[config.mk]
export PLATFORM = asap7
export DESIGN_NAME = leaf_uplink_arbiter
export DESIGN_NICKNAME = d
export VERILOG_FILES = /design/src/rtl/leaf_uplink_arbiter.sv
export SDC_FILE = /design/constraint.sdc
export NUM_CORES = 1
export LEC_CHECK = 0
export BUFFER_PORTS_ARGS = -buffer_cell BUFx3_ASAP7_75t_R
export CORE_ASPECT_RATIO = 1.2
export CORE_UTILIZATION = 60
export CORNER = BC
export CTS_CLUSTER_DIAMETER = 25
export DETAILED_ROUTE_END_ITERATION = 10
export GPL_ROUTABILITY_DRIVEN = 0
export GPL_TIMING_DRIVEN = 0
export PLACE_DENSITY = 0.82
export SETUP_SLACK_MARGIN = 5.0
export SYNTH_ARGS = -nofsm -noshare
export SYNTH_HDL_FRONTEND = slang
export SYNTH_SLANG_ARGS = --single-unit
[constraint.sdc]
# times in ps, capacitances in fF
create_clock -name clk -period 560 [get_ports clk]
set_input_delay 112 -clock clk [delete_from_list [all_inputs] [get_ports clk]]
set_output_delay 112 -clock clk [all_outputs]
set_load 5 [all_outputs]
[src/rtl/leaf_uplink_arbiter.sv]
// leaf_uplink_arbiter
//
// Leaf-side uplink stage. Merges NUM_SRC local single-flit streams into one
// data/valid link toward a spine router leaf port. A round-robin arbiter admits
// flits into an output FIFO. The FIFO drains under credit-based flow control, so
// the spine input FIFO (CREDITS entries deep) can never overflow.
//
// Build option:
//   ARB_FIXED_PRIO_EN  when defined, the lowest asserted source index always
//                      wins and the round-robin pointer is removed. When it is
//                      undefined (the default), round-robin arbitration is used.
//
// Ports:
//   clk            rising-edge clock
//   reset          asynchronous, active-high reset
//   src_data       NUM_SRC packed flits; source i at [i*DWIDTH +: DWIDTH]
//   src_valid      per-source flit valid
//   src_ready      per-source grant; combinational, one-hot or zero
//   up_data        registered flit toward the spine; holds when up_valid is low
//   up_valid       registered; high for one cycle per flit
//   credit_return  one-cycle pulse that returns one credit
//   credit_count   current credits (0..CREDITS)
//   fifo_count     current output FIFO occupancy (0..FIFO_DEPTH)
//   credit_err     sticky; a credit came back while the count was already full
//   tx_state       drain FSM state: 0 idle, 1 send, 2 stall
//   status         {GROUP_ID, LEAF_ID[3:0]} identification word
module leaf_uplink_arbiter #(
    parameter logic [3:0]  GROUP_ID   = 4'b0100,
    parameter int unsigned LEAF_ID    = 1,
    parameter int unsigned DWIDTH     = 16,
    parameter int unsigned NUM_SRC    = 4,
    parameter int unsigned FIFO_DEPTH = 8,
    parameter int unsigned CREDITS    = 8
) (
    input  logic                              clk,
    input  logic                              reset,
    input  logic [NUM_SRC*DWIDTH-1:0]         src_data,
    input  logic [NUM_SRC-1:0]                src_valid,
    output logic [NUM_SRC-1:0]                src_ready,
    output logic [DWIDTH-1:0]                 up_data,
    output logic                              up_valid,
    input  logic                              credit_return,
    output logic [$clog2(CREDITS+1)-1:0]      credit_count,
    output logic [$clog2(FIFO_DEPTH+1)-1:0]   fifo_count,
    output logic                              credit_err,
    output logic [1:0]                        tx_state,
    output logic [7:0]                        status
);

    localparam int unsigned SRC_W  = $clog2(NUM_SRC);
    localparam int unsigned PTR_W  = $clog2(FIFO_DEPTH);
    localparam int unsigned CNT_W  = $clog2(CREDITS+1);
    localparam int unsigned FCNT_W = $clog2(FIFO_DEPTH+1);

    localparam logic [FCNT_W-1:0] FIFO_FULL  = FCNT_W'(FIFO_DEPTH);
    localparam logic [CNT_W-1:0]  CREDIT_MAX = CNT_W'(CREDITS);
    localparam logic [SRC_W-1:0]  LAST_SRC   = SRC_W'(NUM_SRC - 1);

    typedef enum logic [1:0] {
        StIdle  = 2'd0,
        StSend  = 2'd1,
        StStall = 2'd2
    } tx_state_e;

    // ------------------------------------------------------------------
    // State
    // ------------------------------------------------------------------
    logic [DWIDTH-1:0] mem [FIFO_DEPTH];
    logic [PTR_W-1:0]  wr_ptr_q, wr_ptr_d;
    logic [PTR_W-1:0]  rd_ptr_q, rd_ptr_d;
    logic [FCNT_W-1:0] fifo_count_q, fifo_count_d;
    logic [CNT_W-1:0]  credit_q, credit_d;
    logic              credit_err_q, credit_err_d;
    tx_state_e         state_q, state_d;
    logic [DWIDTH-1:0] up_data_q;
    logic              up_valid_q;

    // ------------------------------------------------------------------
    // Arbitration
    // ------------------------------------------------------------------
    logic [SRC_W-1:0]  grant_idx;
    logic              grant_found;
    logic              not_full;
    logic              push;
    logic              pop;
    logic [DWIDTH-1:0] push_data;

`ifdef ARB_FIXED_PRIO_EN
    // Scan from the top down so the lowest asserted index is the last writer.
    always_comb begin
        grant_idx   = '0;
        grant_found = 1'b0;
        for (int i = NUM_SRC - 1; i >= 0; i--) begin
            if (src_valid[i]) begin
                grant_idx   = SRC_W'(i);
                grant_found = 1'b1;
            end
        end
    end
`else
    logic [SRC_W-1:0] rr_ptr_q, rr_ptr_d;

    // Scan offsets from farthest to nearest so the first valid source at or
    // after rr_ptr (wrapping) is the last writer and wins.
    always_comb begin
        int idx;
        grant_idx   = '0;
        grant_found = 1'b0;
        idx         = 0;
        for (int k = NUM_SRC - 1; k >= 0; k--) begin
            idx = int'(rr_ptr_q) + k;
            if (idx >= int'(NUM_SRC)) begin
                idx = idx - int'(NUM_SRC);
            end
            if (src_valid[SRC_W'(idx)]) begin
                grant_idx   = SRC_W'(idx);
                grant_found = 1'b1;
            end
        end
    end

    // The pointer moves only on an actual transfer.
    always_comb begin
        rr_ptr_d = rr_ptr_q;
        if (push) begin
            rr_ptr_d = (grant_idx == LAST_SRC) ? '0 : grant_idx + SRC_W'(1);
        end
    end

    always_ff @(posedge clk or posedge reset) begin
        if (reset) begin
            rr_ptr_q <= '0;
        end else begin
            rr_ptr_q <= rr_ptr_d;
        end
    end
`endif

    // Full check uses the registered occupancy, so a same-cycle pop never
    // opens a slot for admission in that cycle.
    assign not_full  = (fifo_count_q < FIFO_FULL);
    assign push      = grant_found && not_full;
    assign push_data = src_data[int'(grant_idx) * DWIDTH +: DWIDTH];

    always_comb begin
        src_ready = '0;
        if (push) begin
            src_ready[grant_idx] = 1'b1;
        end
    end

    // ------------------------------------------------------------------
    // FIFO and credit bookkeeping
    // ------------------------------------------------------------------
    // Pop purely from registered occupancy and credits; no same-cycle path
    // from credit_return or the source side.
    assign pop = (fifo_count_q != '0) && (credit_q != '0);

    always_comb begin
        wr_ptr_d     = wr_ptr_q;
        rd_ptr_d     = rd_ptr_q;
        fifo_count_d = fifo_count_q;
        if (push) begin
            wr_ptr_d = wr_ptr_q + PTR_W'(1);
        end
        if (pop) begin
            rd_ptr_d = rd_ptr_q + PTR_W'(1);
        end
        case ({push, pop})
            2'b10:   fifo_count_d = fifo_count_q + FCNT_W'(1);
            2'b01:   fifo_count_d = fifo_count_q - FCNT_W'(1);
            default: fifo_count_d = fifo_count_q;
        endcase
    end

    // A send and a return in the same cycle cancel. A return with no send
    // at the maximum is dropped and flagged.
    always_comb begin
        credit_d     = credit_q;
        credit_err_d = credit_err_q;
        case ({pop, credit_return})
            2'b10: credit_d = credit_q - CNT_W'(1);
            2'b01: begin
                if (credit_q == CREDIT_MAX) begin
                    credit_err_d = 1'b1;
                end else begin
                    credit_d = credit_q + CNT_W'(1);
                end
            end
            default: credit_d = credit_q;
        endcase
    end

    // ------------------------------------------------------------------
    // Drain FSM. Transitions look at next-cycle occupancy and credits so the
    // state always agrees with the registered counters it reports beside.
    // ------------------------------------------------------------------
    always_comb begin
        state_d = state_q;
        case (state_q)
            StIdle: begin
                if (fifo_count_d != '0) begin
                    state_d = (credit_d != '0) ? StSend : StStall;
                end
            end
            StSend: begin
                if (fifo_count_d == '0) begin
                    state_d = StIdle;
                end else if (credit_d == '0) begin
                    state_d = StStall;
                end
            end
            StStall: begin
                if (fifo_count_d == '0) begin
                    state_d = StIdle;
                end else if (credit_d != '0) begin
                    state_d = StSend;
                end
            end
            default: state_d = StIdle;
        endcase
    end

    // ------------------------------------------------------------------
    // Registers
    // ------------------------------------------------------------------
    // Storage needs no reset; the pointers and count define its contents.
    always_ff @(posedge clk) begin
        if (push) begin
            mem[wr_ptr_q] <= push_data;
        end
    end

    always_ff @(posedge clk or posedge reset) begin
        if (reset) begin
            wr_ptr_q     <= '0;
            rd_ptr_q     <= '0;
            fifo_count_q <= '0;
            credit_q     <= CREDIT_MAX;
            credit_err_q <= 1'b0;
            state_q      <= StIdle;
            up_data_q    <= '0;
            up_valid_q   <= 1'b0;
        end else begin
            wr_ptr_q     <= wr_ptr_d;
            rd_ptr_q     <= rd_ptr_d;
            fifo_count_q <= fifo_count_d;
            credit_q     <= credit_d;
            credit_err_q <= credit_err_d;
            state_q      <= state_d;
            up_valid_q   <= pop;
            if (pop) begin
                up_data_q <= mem[rd_ptr_q];
            end
        end
    end

    // ------------------------------------------------------------------
    // Outputs
    // ------------------------------------------------------------------
    assign up_data      = up_data_q;
    assign up_valid     = up_valid_q;
    assign credit_count = credit_q;
    assign fifo_count   = fifo_count_q;
    assign credit_err   = credit_err_q;
    assign tx_state     = state_q;
    assign status       = {GROUP_ID, 4'(LEAF_ID)};

endmodule

**Yosys cells after proc, flatten, opt, wreduce, memory -nomap -nowiden**

Memory sizes are Yosys's and may differ from the RTL's. A register that Yosys moved wholly into a read port is not among the register bits.
Index checks and enable logic that the tools add are counted.

- $add $sub $neg: 14
- Magnitude comparators: 11
- Equal/unequal tests: 11
- Shift-type cells: 1
- Multiplexer cells: 40
- Reduce and logical (&&, ||, !) cells: 12

Operator list:

| kind | number |
|---|---|
| variable part select 64 x 7 -> 16 bit | 1 |
| 2-to-1 mux 2 bit | 15 |
| < comparator 2 x 4 -> 1 bit, second input constant | 4 |
| one-hot mux 4 bit (2 select lines) | 2 |
| nonzero test 4 bit | 4 |
| 2-to-1 mux 1 bit | 15 |
| >= comparator 3 bit, second input constant | 3 |
| adder 4 x 1 -> 4 bit, second input constant | 2 |
| binary-select mux 1 bit (select 2 bit) | 4 |
| == test 2 bit, second input constant | 4 |
| logical NOT 4 bit | 2 |
| 2-to-1 mux 4 bit | 2 |
| subtractor 2 x 1 -> 2 bit, second input constant | 4 |
| subtractor 4 x 1 -> 4 bit, second input constant | 2 |
| adder 2 x 2 -> 3 bit, second input constant | 2 |
| adder 3 x 1 -> 3 bit, second input constant | 2 |
| == test 2 x 1 -> 1 bit, second input constant | 3 |
| inequality test 3 bit, second input constant | 2 |
| one-hot mux 2 bit (3 select lines) | 1 |
| == test 4 bit, second input constant | 1 |
| < comparator 4 bit, second input constant | 1 |
| adder 2 x 1 -> 3 bit, second input constant | 1 |
| >= comparator 2 x 3 -> 1 bit, second input constant | 1 |
| logical AND 1 bit | 3 |
| other kinds (8) | 8 |

- Bits in registers: 20
- Bits in writable memories: 128
- Bits of input ports: 71
- Output and inout port bits: 40
- Word-level logic and storage cells: 98
- Memories: 1

Memory list:

| memory | depth | width | rd ports | clocked after memory_dff | wr ports | RTL line | RTL |
|---|---|---|---|---|---|---|---|
| mem | 8 | 16 | 1 | 1 | 1 | 68 | `logic [DWIDTH-1:0] mem [FIFO_DEPTH];` |

**Longest topological paths before layout**

Gate-level depths: netlist (run 1).

- Depth after elaboration: 16
- Gate-level depth with buffers: 10
- Depth with buffers taken out: 8

**Worst setup path after synthesis (run 1)**

Ideal clock, no wire load.

- Kind: input to output
- From: in src_valid[0]
- To: out src_ready[2]
- Arrival: 242.7 ps
- Data required time: 448.0 ps
- Path slack: 205.3 ps
- Stages: 5
- Cells stage by stage: AND3x1 -> AO221x1 -> AOI21x1 -> BUFx2 -> AND3x1

- Longest elaborated chain between the ends: 12
- Elaborated cells between the ends (all ways): 27
- Classes of those cells: 2 x order compare; 23 x mux; 2 x reduce/logical

RTL lines:

| item | RTL line | RTL |
|---|---|---|
| start, declared | 38 | `input logic [NUM_SRC-1:0] src_valid,` |
| binary-select mux 1 bit (select 2 bit) | 115 | `if (src_valid[SRC_W'(idx)]) begin` |
| 2-to-1 mux 1 bit (implied by the code) (2 in a row) | 115 |  |
| 2-to-1 mux 2 bit (4 in a row) | 115 |  |
| < comparator 2 x 3 -> 1 bit (implied by the code) or >= comparator 2 x 1 -> 1 bit (tied branches) | 148 | `src_ready[grant_idx] = 1'b1;` |
| logical AND 1 bit (implied by the code) | 148 |  |
| 2-to-1 mux 1 bit (implied by the code) | 148 |  |
| demux 1 bit (select 2 bit) | 148 |  |
| 2-to-1 mux 4 bit (*) | 147 | `if (push) begin` |
| end, declared | 39 | `output logic [NUM_SRC-1:0] src_ready,` |

Every way passes the cells marked *; elsewhere a longest branch is shown, timed or not. The select of a mux whose other input is x is not followed.

**Worst setup path after layout (run 1)**

- From: in src_valid[3]
- To: out src_ready[2]

The elaborated chain is that of the path after synthesis.

==> impl_summary.log, run 1 <==
[metrics] max-cap viol count: 0
[metrics] headroom to the max-slew limit: 0.244
[metrics] timing-limited maximum frequency: ~2600 MHz
[metrics] worst-case clock buffer depth: 2
[metrics] Post-Syn Area per Cell: 0.148 um2
[metrics] most frequent standard cell in the layout excluding fill and tap cells: NOR2x1_ASAP7_75t_R
[metrics] total negative slack: 0 ps
[metrics] wire length of the first global-routing pass: approximately 4600 um
[metrics] primary flip-flop cell chosen by synthesis mapping: DFFHQNx1_ASAP7_75t_R
[metrics] chain of cells forming the critical path: BUFx3 > INVx1 > AOI221x1 > OAI21x1 > BUFx6f > AND3x1 > BUFx3
[metrics] detailed-routed wire length on M4: ~310 um
[metrics] number of buffers inserted by hold repair at cts: 0
[metrics] actual slew at the worst max-slew pin: approximately 240 ps
[metrics] final max-slew violation count: 0
[metrics] estimated wirelength of the detail-placed design: ~2300 um
[metrics] static leakage: slightly above 90 nW
[metrics] final routed wire length divided by cell count: 2.30 um
[metrics] number of I/O pins: roughly 110
[metrics] CORE AREA: ~240 um2
[metrics] fraction of post-synthesis cell area in the top cell type by area: 0.252
[metrics] P&R area growth vs syn: 14.2%
[metrics] instance count of the mapped netlist: 998
[metrics] combined buffer and inverter count along the critical path: 4
[metrics] global-route usage over all layers: 0.116
[metrics] count of cell types in the netlist: 36
[metrics] die extent in x: ~16 um
[metrics] critical path's slowest cell: OAI21x1_ASAP7_75t_R
[metrics] overall power of the completed layout: ~3.5 mW
[metrics] maximum cell stage delay along the critical path: 44 ps
[metrics] Most Frequent Cell on Critical Path: BUFx3_ASAP7_75t_R
[metrics] PortBufs: roughly 100
[metrics] number of failing hold endpoints at the final stage: 0
[metrics] remaining antenna violation count after routing: 0
[metrics] number of nets in the layout: about 1.2k
[metrics] grt ovf: 0
[metrics] vias in the first global route: just under 9k
[metrics] clock latency on the worst-skew pair: 64 ps
[metrics] post-detailed-routing wire length: 2990 um
[metrics] drt pass-1 iters: 4
[metrics] share of the cycle needed by the critical path after routing: 0.696
[metrics] pin count of the biggest net entering global routing: 37
[metrics] Sinks on Clock Net: ~160
[metrics] setup repair after global routing missed its margin: false
[metrics] Yosys reg bits: approximately 160
[metrics] type of the worst setup path: primary input to output port
[metrics] via count of the routed design: ~9.5k
[metrics] wl on M2: between 1000 and 1500 um
[metrics] clk root buf: BUFx4_ASAP7_75t_R
[metrics] die height: 19.2 um
[metrics] quantity of gates resized following cts: 0
[metrics] standard-cell row count: 63
[metrics] DRC violation count after routing: 0
[metrics] family with the most delay on the worst path: compound AO/OA/AOI/OAI gates
[metrics] final clock skew: between 4 and 5 ps
[metrics] CTS buffer count: 17
[metrics] effective utilization at floorplan: 0.610
[metrics] clock tree from TritonCTS: built
[metrics] Startpoint Class: primary input
[metrics] layout cell share with drive strength beyond 1: 0.461
[metrics] depth of the CTS H-tree: 4
[metrics] crit path time final: 390 ps
[metrics] critical path capture point type: output port
[metrics] largest driver fanout on the critical path: 10
[metrics] commonest cells after routing, fill and taps aside: 129 x NOR2x1_ASAP7_75t_R, 128 x AO31x2_ASAP7_75t_R, 128 x DFFHQNx1_ASAP7_75t_R
[metrics] Ant. Diodes: 0
[metrics] post-detailed-route via-to-cell ratio: roughly 7.3
[metrics] cell taking the most area after synthesis: DFFHQNx1_ASAP7_75t_R
[metrics] Post-CTS Setup Inserts: 0
[metrics] worst vdd ir: 6.86 mV
[metrics] sequential fraction of the synthesis area: 0.345
[metrics] run status: finished, final reports clean
[metrics] cell types with the largest area share after synthesis: DFFHQNx1_ASAP7_75t_R 25%, AO31x2_ASAP7_75t_R 20%, DFFASRHQNx1_ASAP7_75t_R 9.2%
[metrics] Post-synth ARST share: 0.220
[metrics] Synth Warn #: 1
[metrics] data arrival at the endpoint of the critical path: approximately 280 ps
[metrics] cell area power density: roughly 21000 mW/mm2
[metrics] routed wl M3: roughly 1600 um
[metrics] path category of the worst min-delay check: flop to flop
[metrics] Iter 0 DRT Violations: between 200 and 250
[metrics] final setup vio count: 0
[metrics] critical path required time: roughly 450 ps
[metrics] netlist area before placement: between 100 and 150 um2
[metrics] Die Footprint: 314 um2
[metrics] CTS clock-pin slew for the worst setup and hold paths: ~12 ps
## sequential cells by signal (all words and copies together) (netlist names)
name,cells
credit_err,1
rr_ptr_q,2
credit_count,4
up_data,16
fifo_count,4
tx_state,2
rd_ptr_q,3
mem,128
wr_ptr_q,3
up_valid,1
## where the power goes
group          total, mW  switching, mW  internal [mW]
sequential          1.05          0.184          0.868
combinational       2.01           1.01           1.00
clock              0.486          0.182          0.305
## cell usage after synthesis (all sizes together), types with 10 or more instances
cell / n
AO21: 23
AO211: 32
XNOR2: 10
OR3: 38
NAND2: 72
DFFASRHQN: 36
AND3: 31
AO31: 128
NOR2: 129
INV: 105
DFFHQN: 128
BUF: 121
OA211: 98
## cell type report
cell class / instances / area [um2]
multi-input combinational: 606 / 81.1
clock inverter: 6 / 0.729
fill: 1155 / 73.6
sequential: 164 / 51.0
tie: 44 / 1.92
buffer: 121 / 11.2
inverter: 105 / 4.61
tap: 126 / 3.67
timing repair buffer: 101 / 8.84
clock buffer: 26 / 5.89
## per-stage QoR
stage	hold WS [ps]	utilization	instances	worst slack (ps)	area, um2
after detailed placement	46.3	0.669	1267	173	162
after CTS	46.9	0.697	1299	171	169
after floorplan	44.7	-	1040	205	150
final	47.2	0.697	1299	170	169
after global placement	46.3	0.669	1267	173	162
after global routing	47.4	0.697	1299	161	169
## kinds of logic after synthesis
kind of cell | share of synthesized area
buffers and inverters | 0.107
AND/OR/NAND/NOR | 0.174
XOR/XNOR | 0.0120
flip-flops | 0.345
other | 0.000591
AO/OA/AOI/OAI | 0.361
adder cells (fa/ha/maj) | 0.00138
## per-layer routing
metal	vias to the layer above	global-route usage	part of all wire
M5	0	0.0258	0.021
M6	0	0	0
M7	-	0	0
M2	5200	0.248	0.35
M4	60	0.0374	0.10
M3	499	0.252	0.52
M1	3716	-	-
## path summary, 6_finish.rpt
kind / start / to / slack (ps) / depth (start not counted)
max: src_valid[3] / src_ready[2] / 170 / 7
min: mem[1][0] / mem[1][0] / 47 / 2
max reg2reg: credit_count[0] / tx_state[1] / 303 / 8
min reg2reg: mem[1][0] / mem[1][0] / 47 / 2
max in group asynchronous: reset / credit_count[3] / 369 / 2
min in group asynchronous: reset / up_data[12] / 109 / 2
## worst min-delay path, delay by kind of cell (launching register included)
| family | cells | cell delay (ps) |
|---|---|---|
| AO/OA/AOI/OAI | 1 | 9 |
| flip-flops | 1 | 39 |
| AND/OR/NAND/NOR | 1 | 10 |
(Power assumes the default switching activity.)
==> run 2: changes to the inputs <==
--- a/config.mk
+++ b/config.mk
@@ -7,13 +7,13 @@
 export LEC_CHECK = 0
 export BUFFER_PORTS_ARGS = -buffer_cell BUFx3_ASAP7_75t_R
 export CORE_ASPECT_RATIO = 1.2
-export CORE_UTILIZATION = 60
+export CORE_UTILIZATION = 54
 export CORNER = BC
 export CTS_CLUSTER_DIAMETER = 25
 export DETAILED_ROUTE_END_ITERATION = 10
 export GPL_ROUTABILITY_DRIVEN = 0
 export GPL_TIMING_DRIVEN = 0
-export PLACE_DENSITY = 0.82
+export PLACE_DENSITY = 0.78
 export SETUP_SLACK_MARGIN = 5.0
 export SYNTH_ARGS = -nofsm -noshare
 export SYNTH_HDL_FRONTEND = slang
==> constraint.sdc (replaced) <==
# times in ps, capacitances in fF
create_clock -name clk -period 335 [get_ports clk]
set_input_delay 67 -clock clk [delete_from_list [all_inputs] [get_ports clk]]
set_output_delay 67 -clock clk [all_outputs]
set_load 5 [all_outputs]
==> impl_summary.log, run 2 (synthesized netlist as in run 1, its figures left out) <==
[metrics] wire length of the first global-routing pass: 4610 um (+1.1%)
[metrics] vias in the first global route: 8871 (-0.76%)
[metrics] family with the most delay on the worst path: compound AO/OA/AOI/OAI gates
[metrics] CTS clock-pin slew for the worst setup and hold paths: 14 ps (+2 ps)
[metrics] clock power share: 0.116 (-0.021)
[metrics] Sequential cell area: 51.0 um2 (unchanged)
[metrics] combinational power share: 0.581 (+0.015)
[metrics] final routed wire length divided by cell count: 2.29 um (-0.48%)
[metrics] number of buffers inserted by hold repair at cts: 0 (unchanged)
[metrics] type of the worst setup path: flop to output port
[metrics] chain of cells forming the critical path: AOI221x1 > BUFx2 > OA21x2 > AND3x1 > BUFx3
[metrics] post-detailed-routing wire length: 3000 um (+0.13%)
[metrics] headroom to the max-slew limit: 0.235 (-0.00839)
[metrics] power spent charging and discharging nets: 2.30 mW (+68%)
[metrics] final clock skew: 3.85 ps (-0.299 ps)
[metrics] timing-limited maximum frequency: 3120 MHz
[metrics] largest driver fanout on the critical path: 10 (unchanged)
[metrics] pin count of the biggest net entering global routing: 37 (unchanged)
[metrics] final max-slew violation count: 0 (unchanged)
[metrics] path category of the worst min-delay check: primary input to flop
[metrics] run status: finished, final reports clean
[metrics] standard-cell row count: 66 (+4.8%)
[metrics] total area of multi-input combinational cells: 81.1 um2 (unchanged)
[metrics] Die Footprint: 344 um2 (+9.8%)
[metrics] post-detailed-placement cell area: 162 um2 (+0.11%)
[metrics] worst vdd ir: 8.49 mV (+24%)
[metrics] DRC violation count after routing: 0 (unchanged)
[metrics] remaining antenna violation count after routing: 0 (unchanged)
[metrics] detailed-routed wire length on M4: 308 um (-0.96%)
[metrics] number of nets in the layout: 1234 (+0.16%)
[metrics] critical path capture point type: output port
[metrics] setup repair after global routing missed its margin: false
[metrics] design internal power: 3.49 mW (+61%)
[metrics] Biggest register: mem
[metrics] Iter 0 DRT Violations: 180 (-15%)
[metrics] estimated wirelength of the detail-placed design: 2330 um (+1.3%)
[metrics] final setup vio count: 0 (unchanged)
[metrics] global-route usage over all layers: 0.106 (-0.0101)
[metrics] Largest register FFs: 128 (unchanged)
[metrics] cell area power density: 34500 mW/mm2 (+64%)
[metrics] crit path time final: 321 ps
[metrics] PortBufs: 101 (unchanged)
[metrics] worst-case clock buffer depth: 2 (unchanged)
[metrics] routed wl M3: 1550 um (-0.83%)
[metrics] static leakage: 91.8 nW (-1.4%)
[metrics] share of the cycle needed by the critical path after routing: 0.958
[metrics] CORE AREA: 268 um2 (+11%)
[metrics] clock tree from TritonCTS: built
[metrics] Core Util, Final: 0.626 (-0.0708)
[metrics] sequential share of power: 0.303 (+0.006)
[metrics] die extent in x: 17.1 um (+4.7%)
[metrics] maximum cell stage delay along the critical path: 53 ps (+8 ps)
[metrics] commonest cells after routing, fill and taps aside: 129 x NOR2x1_ASAP7_75t_R, 128 x AO31x2_ASAP7_75t_R, 128 x DFFHQNx1_ASAP7_75t_R
[metrics] number of failing hold endpoints at the final stage: 0 (unchanged)
[metrics] post-detailed-route via-to-cell ratio: 7.23 (-0.85%)
[metrics] wl on M2: 1090 um (+3.0%)
[metrics] cell area after layout: 168 um2 (-0.54%)
[metrics] P&R area growth vs syn: 13.6%
[metrics] Sinks on Clock Net: 164 (unchanged)
[metrics] clk root buf: BUFx4_ASAP7_75t_R
[metrics] Ant. Diodes: 0 (unchanged)
[metrics] Startpoint Class: flop
[metrics] combined buffer and inverter count along the critical path: 2 (-2)
[metrics] total negative slack: 0 ps (unchanged)
[metrics] most frequent standard cell in the layout excluding fill and tap cells: NOR2x1_ASAP7_75t_R
[metrics] grt ovf: 0 (unchanged)
[metrics] drt pass-1 iters: 4 (unchanged)
[metrics] clock latency on the worst-skew pair: 64 ps (about the same)
[metrics] critical path required time: 268 ps (-180 ps)
[metrics] data arrival at the endpoint of the critical path: 254 ps (-24 ps)
[metrics] max-cap viol count: 0 (unchanged)
[metrics] fillcell total: 1352 (+17%)
[metrics] via count of the routed design: 9452 (-0.24%)
[metrics] worst-case setup margin in the final layout: 14.2 ps (-156 ps)
[metrics] actual slew at the worst max-slew pin: 245 ps (+2.69 ps)
[metrics] Post-Route Hold Slack: 37.6 ps (-9.59 ps)
[metrics] number of I/O pins: 111 (unchanged)
[metrics] critical path's slowest cell: DFFASRHQNx1_ASAP7_75t_R
[metrics] worst slack at placement: 38.3 ps (-135 ps)
[metrics] CTS buffer count: 17 (unchanged)
[metrics] depth of the CTS H-tree: 4 (unchanged)
[metrics] layout cell share with drive strength beyond 1: 0.463 (+0.00177)
[metrics] die height: 20.1 um (+4.8%)
[metrics] effective utilization at floorplan: 0.551 (-0.0590)
[metrics] switching fraction of total power: 0.397 (+0.0103)
==> run 2: layer usage <==
metal / part of all wire / GRT usage
M2: 0.36 / 0.228
M3: 0.52 / 0.228
M4: 0.10 / 0.0340
M5: 0.017 / 0.0229
M6: 0 / 0
M7: 0 / 0
==> run 2: what timing repair did <==
action / 4_1_cts / 5_1_grt
endpoints found under the setup margin: 4 / 2
pin swaps: 1 / 0
gates resized for setup: 0 / 0
setup buffers: 3 / 0
hold endpoints to repair: 0 / 0
==> run 2: worst paths after layout <==
kind | from | end | slack [ps] | depth (start not counted)
max reg2reg | fifo_count[3] | tx_state[0] | 80 | 9
min in group asynchronous | reset | up_data[12] | 64 | 2
min reg2reg | mem[5][0] | mem[5][0] | 47 | 2
max | rr_ptr_q[0] | src_ready[1] | 14 | 5
min | credit_return | credit_err | 38 | 3
max in group asynchronous | reset | credit_count[3] | 188 | 2
==> run 2: area by class of cell <==
class                   instances  share of cell area
well taps                     132              0.0229
inverters                     105              0.0274
tie cells                      44              0.0115
flip-flops and latches        164               0.303
plain buffers                 120              0.0659
repair buffers                104              0.0542
clock inverters                12             0.00807
clock buffers                  20              0.0239
multi-input cells             606               0.483
==> run 2: stage by stage <==
step / std cells / power [mW]
after global routing: 1307 / 5.97
after global placement: 1273 / 5.09
after detailed placement: 1273 / 5.13
after CTS: 1308 / 5.80
after floorplan: 1040 / 4.66
final: 1307 / 5.79
==> run 2: power by group through the flow <==
stage | Clock [mW] | Sequential (mW) | Combinational (mW)
global route | 0.697 | 1.77 | 3.50
finish | 0.674 | 1.75 | 3.37
CTS | 0.674 | 1.75 | 3.37
floorplan | 0 | 1.74 | 2.92
detailed placement | 0 | 1.77 | 3.35
global placement | 0 | 1.77 | 3.32
==> run 2: tightest hold or removal path: cells and delay by family <==
| kind | cells | cell delay [ps] |
|---|---|---|
| simple gates | 2 | 29 |
| buf+inv | 1 | 18 |
==> run 3: changes to the inputs <==
--- a/config.mk
+++ b/config.mk
@@ -6,7 +6,7 @@
 export NUM_CORES = 1
 export LEC_CHECK = 0
 export BUFFER_PORTS_ARGS = -buffer_cell BUFx3_ASAP7_75t_R
-export CORE_ASPECT_RATIO = 1.2
+export CORE_ASPECT_RATIO = 1.4
 export CORE_UTILIZATION = 54
 export CORNER = BC
 export CTS_CLUSTER_DIAMETER = 25
==> impl_summary.log, run 3 (synthesized netlist as in run 1, its figures left out) <==
[metrics] total negative slack: 0 ps (unchanged)
[metrics] PortBufs: 101 (unchanged)
[metrics] path category of the worst min-delay check: primary input to flop
[metrics] number of I/O pins: 111 (unchanged)
[metrics] commonest cells after routing, fill and taps aside: 129 x NOR2x1_ASAP7_75t_R, 128 x AO31x2_ASAP7_75t_R, 128 x DFFHQNx1_ASAP7_75t_R
[metrics] cell area power density: 34700 mW/mm2 (+0.68%)
[metrics] Reg-to-Reg Start: credit_count[0]
[metrics] crit path time final: 321 ps (-0.0209 ps)
[metrics] setup repair after global routing missed its margin: false
[metrics] type of the worst setup path: flop to output port
[metrics] depth of the CTS H-tree: 4 (unchanged)
[metrics] quantity of gates resized following cts: 0 (unchanged)
[metrics] CTS clock-pin slew for the worst setup and hold paths: 14 ps (about the same)
[metrics] run status: finished, final reports clean
[metrics] number of cell instances on the worst register-to-register path: 8 (-1)
[metrics] final clock skew: 7.32 ps (+3.47 ps)
[metrics] die extent in x: 16.0 um (-6.5%)
[metrics] number of nets in the layout: 1235 (+0.081%)
[metrics] Sequential cell area: 51.0 um2 (unchanged)
[metrics] Ant. Diodes: 0 (unchanged)
[metrics] Critical R2R Capture: tx_state[1]
[metrics] layout cell share with drive strength beyond 1: 0.463 (about the same)
[metrics] placed cells: 1285 (+0.94%)
[metrics] pin count of the biggest net entering global routing: 37 (unchanged)
[metrics] most frequent standard cell in the layout excluding fill and tap cells: NOR2x1_ASAP7_75t_R
[metrics] post-detailed-routing wire length: 3020 um (+0.73%)
[metrics] die height: 21.6 um (+7.2%)
[metrics] drt pass-1 iters: 4 (unchanged)
[metrics] clock latency on the worst-skew pair: 66 ps (+2 ps)
[metrics] clock tree from TritonCTS: built
[metrics] fillcell total: 1356 (+0.30%)
[metrics] DRC violation count after routing: 0 (unchanged)
[metrics] grt ovf: 0 (unchanged)
[metrics] Sinks on Clock Net: 164 (unchanged)
[metrics] number of failing hold endpoints at the final stage: 0 (unchanged)
[metrics] global-route usage over all layers: 0.108 (+0.00208)
[metrics] overall power of the completed layout: 5.86 mW (+1.1%)
[metrics] final setup vio count: 0 (unchanged)
[metrics] vias in the first global route: 9088 (+2.4%)
[metrics] wire length of the first global-routing pass: 4670 um (+1.4%)
[metrics] P&R area growth vs syn: 14.1%
[metrics] worst-case setup margin in the final layout: 14.3 ps (+0.0209 ps)
[metrics] post-detailed-route via-to-cell ratio: 7.11 (-1.7%)
[metrics] Core Util, Final: 0.623 (-0.00266)
[metrics] Iter 0 DRT Violations: 131 (-27%)
[metrics] Startpoint Class: flop
[metrics] effective utilization at floorplan: 0.546 (-0.00481)
[metrics] worst-case clock buffer depth: 2 (unchanged)
[metrics] final routed wire length divided by cell count: 2.29 um (-0.26%)
[metrics] number of buffers inserted by hold repair at cts: 0 (unchanged)
[metrics] CTS buffer count: 17 (unchanged)
[metrics] share of the cycle needed by the critical path after routing: 0.957 (about the same)
[metrics] non-filler instance count after layout: 1320 (+0.99%)
[metrics] Register-to-Register Setup Slack: 78 ps (-2 ps)
[metrics] Biggest register: mem
[metrics] cell count of the worst hold path: 3 (unchanged)
[metrics] headroom to the max-slew limit: 0.228 (-0.00756)
[metrics] static leakage: 92.4 nW (+0.71%)
[metrics] standard-cell row count: 72 (+9.1%)
[metrics] Die Footprint: 345 um2 (+0.20%)
[metrics] clk root buf: BUFx4_ASAP7_75t_R
[metrics] via count of the routed design: 9380 (-0.76%)
[metrics] actual slew at the worst max-slew pin: 247 ps (+2.42 ps)
[metrics] max-cap viol count: 0 (unchanged)
[metrics] timing-limited maximum frequency: 3120 MHz (about the same)
[metrics] final max-slew violation count: 0 (unchanged)
[metrics] remaining antenna violation count after routing: 0 (unchanged)
[metrics] Largest register FFs: 128 (unchanged)
[metrics] largest driver fanout on the critical path: 10 (unchanged)
[metrics] critical path capture point type: output port
[metrics] worst vdd ir: 8.44 mV (-0.59%)
[metrics] total area of multi-input combinational cells: 81.1 um2 (unchanged)
[metrics] data arrival at the endpoint of the critical path: 254 ps (about the same)
[metrics] worst slack at placement: 36.7 ps (-1.67 ps)
[metrics] CORE AREA: 271 um2 (+0.88%)
[metrics] startpoint of the tightest hold check path: credit_return
[metrics] worst min-delay path endpoint: credit_err
[metrics] critical path required time: 268 ps (about the same)
[metrics] estimated wirelength of the detail-placed design: 2380 um (+2.0%)
-- run 3: cell types whose count changed in the layout (fill, tap and decap cells not counted), sizes merged --
cell,delta
INV,-5
BUF,+7
CKINVDC,-1
-- run 3: worst max-delay path: stages (launching register included) --
cell and delay, ps:
DFFASRHQNx1_ASAP7_75t_R 55, NAND2x1_ASAP7_75t_R 16, OA211x2_ASAP7_75t_R 23, BUFx6f_ASAP7_75t_R 14, BUFx2_ASAP7_75t_R 21, OA21x2_ASAP7_75t_R 23
AND3x1_ASAP7_75t_R 19, BUFx3_ASAP7_75t_R 17
-- run 3: power by group --
group,switching (mW),total [mW],internal [mW]
Combinational,1.68,3.37,1.69
Sequential,0.306,1.76,1.45
Clock,0.283,0.731,0.448
Total,2.27,5.86,3.59
-- run 3: cell type report --
type                       instances  share of cell area
buffer                           120              0.0656
timing repair buffer             105              0.0544
tap                              144              0.0249
clock inverter                     6             0.00251
multi-input combinational        606               0.481
tie                               44              0.0114
clock buffer                      26              0.0312
sequential                       164               0.302
inverter                         105              0.0273
-- run 3: stage by stage --
stage          hold WS (ps)  instance area, um2
5_1_grt                36.5                 169
2_1_floorplan          44.7                 150
4_1_cts                37.9                 169
3_5_place_dp           46.7                 163
3_3_place_gp           46.5                 163
6_report               39.8                 169
-- run 3: repair_timing --
item / CTS / global route
pin swaps: 1 / 1
setup endpoints to repair: 4 / 3
setup buffers: 4 / 0
-- run 3: how the worst max path moves through the flow --
stage,slack [ps],startpoint,endpoint
CTS,6,rr_ptr_q[0],src_ready[1]
floorplan,70,src_valid[0],src_ready[2]
global route,7,rr_ptr_q[0],src_ready[1]
finish,14,rr_ptr_q[0],src_ready[1]
detailed placement,37,src_valid[3],src_ready[2]
global placement,37,src_valid[3],src_ready[2]
-- run 3: layer usage --
| layer | part of all wire | routed length [um] | global-route usage | up-vias |
|---|---|---|---|---|
| M5 | 0.014 | 42 | 0.0222 | 0 |
| M2 | 0.36 | 1080 | 0.218 | 5176 |
| M3 | 0.55 | 1670 | 0.254 | 441 |
| M6 | 0 | 0 | 0 | 0 |
| M7 | 0 | 0 | 0 | - |
| M4 | 0.077 | 232 | 0.0246 | 40 |
| M1 | - | - | - | 3723 |
